[src/rtl/ram_arbiter.sv]
`default_nettype none
// ============================================================================
//  Module   : ram_arbiter
//  Purpose  : Two-port arbiter for a single-port RAM with registered read data.
//             RAM_ARB_RR_EN selects round-robin tie-break (default: port 0 wins).
//  Revision : 1.0
// ============================================================================
module ram_arbiter #(
   parameter int AW = 4,
   parameter int DW = 8
) (
   input  logic          clk,
   input  logic          rst,
   input  logic          req0,
   input  logic          we0,
   input  logic [AW-1:0] addr0,
   input  logic [DW-1:0] wdata0,
   output logic          ack0,
   output logic [DW-1:0] rdata0,
   input  logic          req1,
   input  logic          we1,
   input  logic [AW-1:0] addr1,
   input  logic [DW-1:0] wdata1,
   output logic          ack1,
   output logic [DW-1:0] rdata1,
   output logic          ram_we,
   output logic [AW-1:0] ram_addr,
   output logic [DW-1:0] ram_din,
   input  logic [DW-1:0] ram_dout,
   output logic          busy
);

   typedef enum logic [1:0] {
      IDLE      = 2'd0,
      ACCESS    = 2'd1,
      READ_WAIT = 2'd2,
      ACK       = 2'd3
   } state_t;

   state_t          state_q, state_d;
   logic            owner_q, owner_d;
   logic            we_q, we_d;
   logic [AW-1:0]   addr_q, addr_d;
   logic [DW-1:0]   wdata_q, wdata_d;
   logic [DW-1:0]   rdata0_q, rdata0_d;
   logic [DW-1:0]   rdata1_q, rdata1_d;
   logic            grant1;

`ifdef RAM_ARB_RR_EN
   logic            last_q, last_d;

   // On a tie, the port that did not win the previous grant goes first.
   assign grant1 = req1 && (!req0 || !last_q);
`else
   assign grant1 = req1 && !req0;
`endif

   always_comb begin
      state_d  = state_q;
      owner_d  = owner_q;
      we_d     = we_q;
      addr_d   = addr_q;
      wdata_d  = wdata_q;
      rdata0_d = rdata0_q;
      rdata1_d = rdata1_q;
`ifdef RAM_ARB_RR_EN
      last_d   = last_q;
`endif
      case (state_q)
         IDLE: begin
            if (req0 || req1) begin
               owner_d = grant1;
               we_d    = grant1 ? we1    : we0;
               addr_d  = grant1 ? addr1  : addr0;
               wdata_d = grant1 ? wdata1 : wdata0;
               state_d = ACCESS;
`ifdef RAM_ARB_RR_EN
               last_d  = grant1;
`endif
            end
         end
         ACCESS: begin
            state_d = we_q ? ACK : READ_WAIT;
         end
         READ_WAIT: begin
            if (owner_q) begin
               rdata1_d = ram_dout;
            end else begin
               rdata0_d = ram_dout;
            end
            state_d = ACK;
         end
         ACK: begin
            state_d = IDLE;
         end
         default: begin
            state_d = IDLE;
         end
      endcase
   end

   always_ff @(posedge clk) begin
      if (rst) begin
         state_q  <= IDLE;
         owner_q  <= 1'b0;
         we_q     <= 1'b0;
         addr_q   <= '0;
         wdata_q  <= '0;
         rdata0_q <= '0;
         rdata1_q <= '0;
`ifdef RAM_ARB_RR_EN
         last_q   <= 1'b1;
`endif
      end else begin
         state_q  <= state_d;
         owner_q  <= owner_d;
         we_q     <= we_d;
         addr_q   <= addr_d;
         wdata_q  <= wdata_d;
         rdata0_q <= rdata0_d;
         rdata1_q <= rdata1_d;
`ifdef RAM_ARB_RR_EN
         last_q   <= last_d;
`endif
      end
   end

   // Reset gates the write strobe combinationally so an aborted ACCESS never commits.
   assign ram_we   = (state_q == ACCESS) && we_q && !rst;
   assign ram_addr = addr_q;
   assign ram_din  = wdata_q;
   assign ack0     = (state_q == ACK) && !owner_q;
   assign ack1     = (state_q == ACK) &&  owner_q;
   assign rdata0   = rdata0_q;
   assign rdata1   = rdata1_q;
   assign busy     = (state_q != IDLE);

endmodule
`default_nettype wire

[config.mk]
export PLATFORM = asap7
export DESIGN_NAME = ram_arbiter
export DESIGN_NICKNAME = d
export VERILOG_FILES = /design/src/rtl/ram_arbiter.sv
export SDC_FILE = /design/constraint.sdc
export NUM_CORES = 1
export LEC_CHECK = 0
export ABC_CLOCK_PERIOD_IN_PS = 900
export BUFFER_PORTS_ARGS = -buffer_cell BUFx4_ASAP7_75t_R
export CORE_ASPECT_RATIO = 1.2
export CORE_MARGIN = 1.5
export CORE_UTILIZATION = 25
export CORNER = WC
export DETAILED_ROUTE_END_ITERATION = 7
export PLACE_DENSITY = 0.52
export SLEW_MARGIN = 5
export SYNTH_ARGS = -nofsm -noshare
export SYNTH_HDL_FRONTEND = slang
export SYNTH_SLANG_ARGS = --single-unit
[constraint.sdc]
# times in ps, capacitances in fF
create_clock -name clk -period 900 [get_ports clk]
set_input_delay 180 -clock clk [delete_from_list [all_inputs] [get_ports clk]]
set_output_delay 180 -clock clk [all_outputs]
set_load 2 [all_outputs]
==> results of run 1 <==
==> worst max-delay path: stages (launching register included) <==
cell and delay, ps:
DFFHQNx1 178, INVx1 62, OR3x1 66, NOR2x1 19
BUFx4 39
==> cell usage after synthesis <==
library cell / n / area [um2]
INVx1: 35 / 1.53
DFFHQNx1: 32 / 9.33
OA21x2: 26 / 2.65
BUFx2: 18 / 1.31
OA211x2: 17 / 1.98
OR4x1: 16 / 1.63
AND3x1: 14 / 1.22
OA31x2: 13 / 2.84
BUFx3: 10 / 0.875
BUFx6f: 3 / 0.437
OR3x1: 3 / 0.262
AND3x2: 2 / 0.204
AOI21x1: 2 / 0.233
NOR2x1: 2 / 0.175
OR2x2: 2 / 0.175
AND2x2: 1 / 0.0875
AO21x1: 1 / 0.0875
INVx4: 1 / 0.0875
NAND2x2: 1 / 0.146
XOR2x2: 1 / 0.160
==> cells in the final DEF (no fill, tap or decap) <==
cell type,n
DFFHQNx1,32
AOI21x1,2
AND3x1,14
OA21x2,26
BUFx4f,1
INVx1,35
AND2x2,1
XOR2x2,1
OR4x1,16
NOR2x1,2
BUFx4,74
NAND2x2,1
OR2x2,2
OA31x2,13
OR3x1,3
BUFx10,2
AO21x1,1
INVx4,1
AND3x2,2
BUFx2,1
OA211x2,17
==> worst max path at each step <==
stage                   to  depth (start not counted)
finish              ram_we                          4
global route        ram_we                          4
CTS                 ram_we                          4
detailed placement  ram_we                          4
global placement    ram_we                          4
floorplan           ram_we                          4
==> cell families (layout without fill, tap and decap cells) <==
family | after synthesis | after routing | synth area share, %
buf+inv | 67 | 114 | 16.7
xor+xnor | 1 | 1 | 0.630
compound gates | 59 | 59 | 30.7
flops | 32 | 32 | 36.7
simple gates | 41 | 41 | 15.4
==> report_power, final <==
part | switching [W] | total [W] | internal [W]
clock network | 0.0000112 | 0.0000279 | 0.0000167
logic | 0.0000120 | 0.0000286 | 0.0000162
registers | 0.00000240 | 0.0000412 | 0.0000387
==> state kept, by name, summed over array words and instances (netlist names) <==
name	count
ram_addr	4
owner_q	1
ram_din	8
rdata0	8
we_q	1
state_q	2
rdata1	8
==> per-layer routing <==
| metal | up-vias | track usage (%) |
|---|---|---|
| M1 | 764 | - |
| M2 | 934 | 8.79 |
| M3 | 112 | 8.05 |
| M4 | 33 | 3.14 |
| M5 | 0 | 1.69 |
| M6 | 0 | 0 |
| M7 | - | 0 |
==> stage by stage <==
step | total power [W] | util (%) | instances | setup slack (ps) | hold WS [ps]
finish | 0.0000976 | 33.6 | 327 | 277 | 101
global route | 0.000101 | 33.6 | 327 | 257 | 110
CTS | 0.0000988 | 33.6 | 327 | 276 | 103
detailed placement | 0.0000715 | 32.5 | 319 | 368 | 105
global placement | 0.0000714 | 32.5 | 319 | 371 | 104
floorplan | 0.0000632 | - | 200 | 473 | 98.5
==> area by class of cell <==
type	instances	area, um2	share of cell area [%]
flip-flops and latches	32	9.33	28.0
well taps	80	2.33	7.01
inverters	36	1.62	4.86
repair buffers	70	7.12	21.4
clock buffers	8	1.04	3.11
multi-input cells	101	11.9	35.6
==> results.sh, run 1 <==
export IMPL_status="finished, final reports clean"
export IMPL_worstRegToRegCells=3
export IMPL_routed_wl_um=609
export IMPL_yosysUniqueCellTypes=20
export IMPL_hp_start="we_q"
export IMPL_layout_nets=284
export IMPL_drc=0
export IMPL_path_class="reg2out"
export IMPL_antenna_left=0
export IMPL_grt_overflow=0
export IMPL_vias=1843
export IMPL_drv_cap=0
export IMPL_ir_drop_uv=759
export IMPL_syn_area_um2=25.4
export IMPL_maxSlewHeadroom_pct=27.8
export IMPL_highest_layer="M5"
export IMPL_setup_viol=0
export IMPL_dr_pass1_iters=4
export IMPL_die_area_um2=172
export IMPL_crit_fanout=22
export IMPL_synth_seq_cells=32
export IMPL_crit_path_start="state_q[1]"
export IMPL_syn_num_nets=238
export IMPL_drt_iter0_markers=29
export IMPL_cts_repair_resized=0
export IMPL_grt_pass1_wl_um=949
export IMPL_worstPathRequired_ps=720
export IMPL_nFillCells=503
export IMPL_die_h_um=14.1
export IMPL_path_clk_slew_ps=32
export IMPL_design_core_area_um2=99.1
export IMPL_grt_pass1_vias=1810
export IMPL_gp_routability_congestion=0.508
export IMPL_hold_class="reg2reg"
export IMPL_worst_pin_slew_ps=231
export IMPL_post_route_period_util_pct=69.2
export IMPL_holdPathStages=2
export IMPL_tns_ps=0
export IMPL_fin_skew_ps=5.23
export IMPL_start_util_pct=25.7
export IMPL_cts_max_path_buffers=2
export IMPL_cts_tree="done"
export IMPL_arrival_ps=443
export IMPL_worstSkewPairLatency_ps=78
export IMPL_route_m4_wl_um=74
export IMPL_area_growth_pct=30.9
export IMPL_hold_viol=0
export IMPL_drv_slew=0
export IMPL_power_density_nw_per_um2=2930
export IMPL_synth_seq_area_share_pct=36.7
export IMPL_rrSetupSlack_ps=497
export IMPL_wl_per_cell_um=1.86
export IMPL_period_minus_slack_ps=623
export IMPL_grt_usage_pct=4.38
export IMPL_dpl_instance_area_um2=32.3
export IMPL_startpoint_type="flip-flop"
export IMPL_io_pin_count=70
export IMPL_postLayoutCellArea_um2=33.3
export IMPL_whs_endpoint="state_q[0]"
export IMPL_grt_max_degree=23
export IMPL_endpoint_kind="output port"
export IMPL_antennaDiodeCount=0
export IMPL_dpl_hpwl_um=476
export IMPL_fmax_mhz=1610
export IMPL_drive_above_1_share_pct=57.5
export IMPL_cts_buffers=5
export IMPL_route_m3_wl_um=267
export IMPL_num_rows=40
export IMPL_yosys_warnings=1
export IMPL_cts_sinks=32
export IMPL_rr_startpoint="state_q[1]"
export IMPL_root_buffer="BUFx4"
export IMPL_htree_num_levels=2
export IMPL_postCtsHoldBufs=0
export IMPL_syn_inst=200
export IMPL_wl_m2_um=236
export IMPL_cts_setup_buffers=0
export IMPL_rr_endpoint="ram_din[6]"
export IMPL_viasPerCell=5.64
export IMPL_synth_avg_cell_area_um2=0.127
export IMPL_port_buffers=69
export IMPL_dieWidth_um=12.2
export IMPL_p_leak_nw=443
export IMPL_rsz0062_at_grt="no"
No activity file was read; power rests on OpenSTA's default activity.
==> run 2, diff against run 1 <==
Settings changed: ABC_CLOCK_PERIOD_IN_PS 900 to 540, PLACE_DENSITY 0.52 to 0.54.
Clock period 900 ps to 540 ps, I/O delays scaled along.
==> results.sh, run 2 (same netlist as run 1, synthesis figures left out) <==
export IMPL_status="finished, final reports clean"
export IMPL_die_area_um2=172
export IMPL_p_leak_nw=444
export IMPL_startpoint_type="flip-flop"
export IMPL_wl_m2_um=245
export IMPL_routed_wl_um=595
export IMPL_path_buf_inv=2
export IMPL_cts_setup_buffers=0
export IMPL_postCtsHoldBufs=0
export IMPL_route_m4_wl_um=73
export IMPL_rsz0062_at_grt="no"
export IMPL_ir_drop_uv=1150
export IMPL_vias=1785
export IMPL_crit_family="flip-flops"
export IMPL_tns_ps=0
export IMPL_path_clk_slew_ps=32
export IMPL_drt_iter0_markers=50
export IMPL_worstPathRequired_ps=432
export IMPL_endpoint_kind="output port"
export IMPL_port_buffers=69
export IMPL_dieWidth_um=12.2
export IMPL_cts_tree="done"
export IMPL_grt_overflow=0
export IMPL_num_rows=40
export IMPL_hp_start="rst"
export IMPL_dr_pass1_iters=4
export IMPL_area_growth_pct=31.2
export IMPL_rr_startpoint="owner_q"
export IMPL_drv_cap=0
export IMPL_rrSetupSlack_ps=167
export IMPL_critical_path_max_stage_delay_ps=118
export IMPL_arrival_ps=359
export IMPL_worstSkewPairLatency_ps=78
export IMPL_hold_class="in2reg"
export IMPL_fin_skew_ps=5.19
export IMPL_rr_endpoint="rdata1[5]"
export IMPL_gp_routability_congestion=0.505
export IMPL_layout_commonest_cell="BUFx4"
export IMPL_grt_usage_pct=4.19
export IMPL_route_m3_wl_um=250
export IMPL_dpl_hpwl_um=470
export IMPL_htree_num_levels=2
export IMPL_period_minus_slack_ps=467
export IMPL_hold_viol=0
export IMPL_io_pin_count=70
export IMPL_drv_slew=0
export IMPL_cts_buffers=5
export IMPL_grt_pass1_vias=1739
export IMPL_setup_slack_ps=73.2
export IMPL_crit_fanout=7
export IMPL_setup_viol=0
export IMPL_root_buffer="BUFx4"
export IMPL_critical_path_slowest_cell="DFFHQNx1"
export IMPL_maxSlewHeadroom_pct=52.2
export IMPL_cts_max_path_buffers=2
export IMPL_wl_per_cell_um=1.81
export IMPL_whs_endpoint="owner_q"
export IMPL_crit_chain="INVx1 -> OR3x1 -> NOR2x1 -> BUFx4"
export IMPL_fmax_mhz=2140
export IMPL_viasPerCell=5.44
export IMPL_grt_max_degree=19
export IMPL_drc=0
export IMPL_drive_above_1_share_pct=57.7
export IMPL_die_h_um=14.1
export IMPL_holdPathStages=2
export IMPL_worst_pin_slew_ps=153
export IMPL_layout_common_cells="BUFx4 (74), INVx1 (35), DFFHQNx1 (32)"
export IMPL_antenna_left=0
export IMPL_antennaDiodeCount=0
export IMPL_grt_pass1_wl_um=901
export IMPL_start_util_pct=25.7
export IMPL_cts_sinks=32
export IMPL_post_route_period_util_pct=86.4
export IMPL_cts_repair_resized=0
export IMPL_design_core_area_um2=99.1
export IMPL_layout_nets=285
export IMPL_path_class="reg2out"
export IMPL_power_density_nw_per_um2=4870
export IMPL_dp_slack_ps=150
export IMPL_worstRegToRegCells=3
[run 2: cell count changes in the layout (fill, tap and decap cells not counted)]
| cell | previous run | this run |
|---|---|---|
| BUFx2 | 1 | 2 |
[run 2: routing by layer]
layer,track usage (%),up-vias,part of all wire [%]
M1,-,766,-
M6,0,0,0
M7,0,-,0
M5,1.34,0,4.5
M2,8.98,885,41
M4,2.77,30,12
M3,7.57,104,42
[run 2: cell type report]
cell class / count / area [um2]
clock buffer: 8 / 1.04
timing repair buffer: 71 / 7.19
tap: 80 / 2.33
sequential: 32 / 9.33
fill: 508 / 65.8
multi-input combinational: 101 / 11.9
inverter: 36 / 1.62
[run 2: worst max path at each step]
stage	startpoint	endpoint	slack (ps)	depth (start not counted)
after floorplan	state_q[1]	ram_we	185	4
after global placement	rst	rdata0[6]	154	4
after detailed placement	rst	rdata1[1]	150	4
after CTS	state_q[1]	ram_we	68	4
after global routing	state_q[1]	ram_we	51	4
final	state_q[1]	ram_we	73	4
[run 2: per-stage QoR]
stage | power [W] | area [um2] | instances | utilization (%) | hold WS [ps]
finish | 0.000163 | 33.4 | 328 | 33.7 | 53.5
global route | 0.000168 | 33.4 | 328 | 33.7 | 50.0
CTS | 0.000164 | 33.4 | 328 | 33.7 | 51.1
detailed placement | 0.000119 | 32.3 | 320 | 32.6 | 107
global placement | 0.000119 | 32.3 | 320 | 32.6 | 105
floorplan | 0.000105 | 25.4 | 200 | - | 98.5
[run 2: where the power goes]
part	internal [W]	switching, W	leakage (nW)
clock network	0.0000278	0.0000186	18.6
registers	0.0000646	0.00000302	86.6
logic	0.0000272	0.0000210	339
==> run 3, diff against run 2 <==
Settings changed: BUFFER_PORTS_ARGS -buffer_cell BUFx4_ASAP7_75t_R to -buffer_cell BUFx2_ASAP7_75t_R, CORE_ASPECT_RATIO 1.2 to not set, GPL_ROUTABILITY_DRIVEN set to 0.
==> results.sh, run 3 (same netlist as run 1, synthesis figures left out) <==
export IMPL_status="finished, final reports clean"
export IMPL_cts_max_path_buffers=2
export IMPL_hp_start="rst"
export IMPL_worst_pin_slew_ps=154
export IMPL_layout_common_cells="BUFx2 (78), INVx1 (35), DFFHQNx1 (32)"
export IMPL_antennaDiodeCount=0
export IMPL_grt_pass1_wl_um=938
export IMPL_post_route_period_util_pct=86.0
export IMPL_rr_startpoint="owner_q"
export IMPL_cts_buffers=5
export IMPL_worstPathRequired_ps=432
export IMPL_drc=0
export IMPL_grt_max_degree=19
export IMPL_wl_per_cell_um=1.93
export IMPL_drv_slew=0
export IMPL_layout_nets=285
export IMPL_num_rows=36
export IMPL_tns_ps=0
export IMPL_antenna_left=0
export IMPL_grt_overflow=0
export IMPL_grt_usage_pct=4.37
export IMPL_grt_pass1_vias=1782
export IMPL_cts_sinks=32
export IMPL_dieWidth_um=13.1
export IMPL_vias=1882
export IMPL_area_growth_pct=20.7
export IMPL_root_buffer="BUFx2"
export IMPL_htree_num_levels=2
export IMPL_layout_cells_non_filler=320
export IMPL_design_core_area_um2=97.6
export IMPL_whs_endpoint="state_q[0]"
export IMPL_drt_iter0_markers=42
export IMPL_drv_cap=0
export IMPL_io_pin_count=70
export IMPL_worstSkewPairLatency_ps=75
export IMPL_drive_above_1_share_pct=57.7
export IMPL_fin_skew_ps=7.85
export IMPL_fmax_mhz=2150
export IMPL_arrival_ps=357
export IMPL_viasPerCell=5.88
export IMPL_hold_class="in2reg"
export IMPL_hold_viol=0
export IMPL_maxSlewHeadroom_pct=51.8
export IMPL_ir_drop_uv=1150
export IMPL_cts_tree="done"
export IMPL_endpoint_kind="output port"
export IMPL_die_h_um=13.1
export IMPL_dpl_hpwl_um=472
export IMPL_dr_pass1_iters=3
export IMPL_period_minus_slack_ps=465
export IMPL_rr_endpoint="rdata1[6]"
export IMPL_path_clk_slew_ps=49
export IMPL_postCtsHoldBufs=0
export IMPL_cts_setup_buffers=0
export IMPL_rrSetupSlack_ps=162
export IMPL_cts_repair_resized=0
export IMPL_place_inst=312
export IMPL_path_class="reg2out"
export IMPL_rsz0062_at_grt="no"
export IMPL_startpoint_type="flip-flop"
export IMPL_die_area_um2=171
export IMPL_holdPathStages=2
export IMPL_layout_commonest_cell="BUFx2"
export IMPL_start_util_pct=26.1
export IMPL_p_leak_nw=359
export IMPL_routed_wl_um=617
export IMPL_power_density_nw_per_um2=4600
export IMPL_port_buffers=69
export IMPL_worstRegToRegCells=3
export IMPL_setup_viol=0
export IMPL_crit_fanout=7
-- run 3: area by class of cell --
class | count | area [um2]
tap | 72 | 2.10
clock buffer | 8 | 0.627
timing repair buffer | 71 | 5.18
inverter | 36 | 1.62
fill | 488 | 66.9
multi-input combinational | 101 | 11.9
sequential | 32 | 9.33
-- run 3: worst max-delay path by stage --
stage	start	end	slack, ps	cells after the start
final	state_q[1]	ram_we	75	4
after floorplan	state_q[1]	ram_we	185	4
after detailed placement	req1	ram_din[6]	154	4
after global routing	state_q[1]	ram_we	54	4
after CTS	state_q[1]	ram_we	71	4
after global placement	req1	ram_din[5]	157	4
-- run 3: per-layer routing --
layer  wire length (um)  part of all wire, %  global-route usage, %  vias up
M2                  269                   44                   10.4      974
M3                  248                   40                   7.20      113
M1                    -                    -                      -      766
M5                   25                  4.1                   1.33        0
M7                    0                    0                      0        -
M4                   74                   12                   2.78       29
M6                    0                    0                      0        0
-- run 3: worst max-delay path, cell delays in order (launching register included) --
cell,delay (ps)
DFFHQNx1,124
INVx1,43
OR3x1,61
NOR2x1,19
BUFx2,34
-- run 3: power breakdown --
group / switching (W) / total, W / internal, W
Clock: 0.0000179 / 0.0000306 / 0.0000128
Sequential: 0.00000310 / 0.0000675 / 0.0000643
Combinational: 0.0000213 / 0.0000433 / 0.0000218
Total: 0.0000422 / 0.000141 / 0.0000988
-- run 3: stage by stage --
| step | power (W) | util, % | hold slack (ps) | worst slack (ps) | area, um2 |
|---|---|---|---|---|---|
| 2_1_floorplan | 0.000105 | - | 98.5 | 185 | 25.4 |
| 3_3_place_gp | 0.000114 | 30.8 | 107 | 157 | 30.1 |
| 3_5_place_dp | 0.000114 | 30.8 | 108 | 154 | 30.1 |
| 4_1_cts | 0.000143 | 31.5 | 45.2 | 70.9 | 30.7 |
| 5_1_grt | 0.000146 | 31.5 | 43.3 | 53.5 | 30.7 |
| 6_report | 0.000141 | 31.5 | 49.3 | 75.5 | 30.7 |
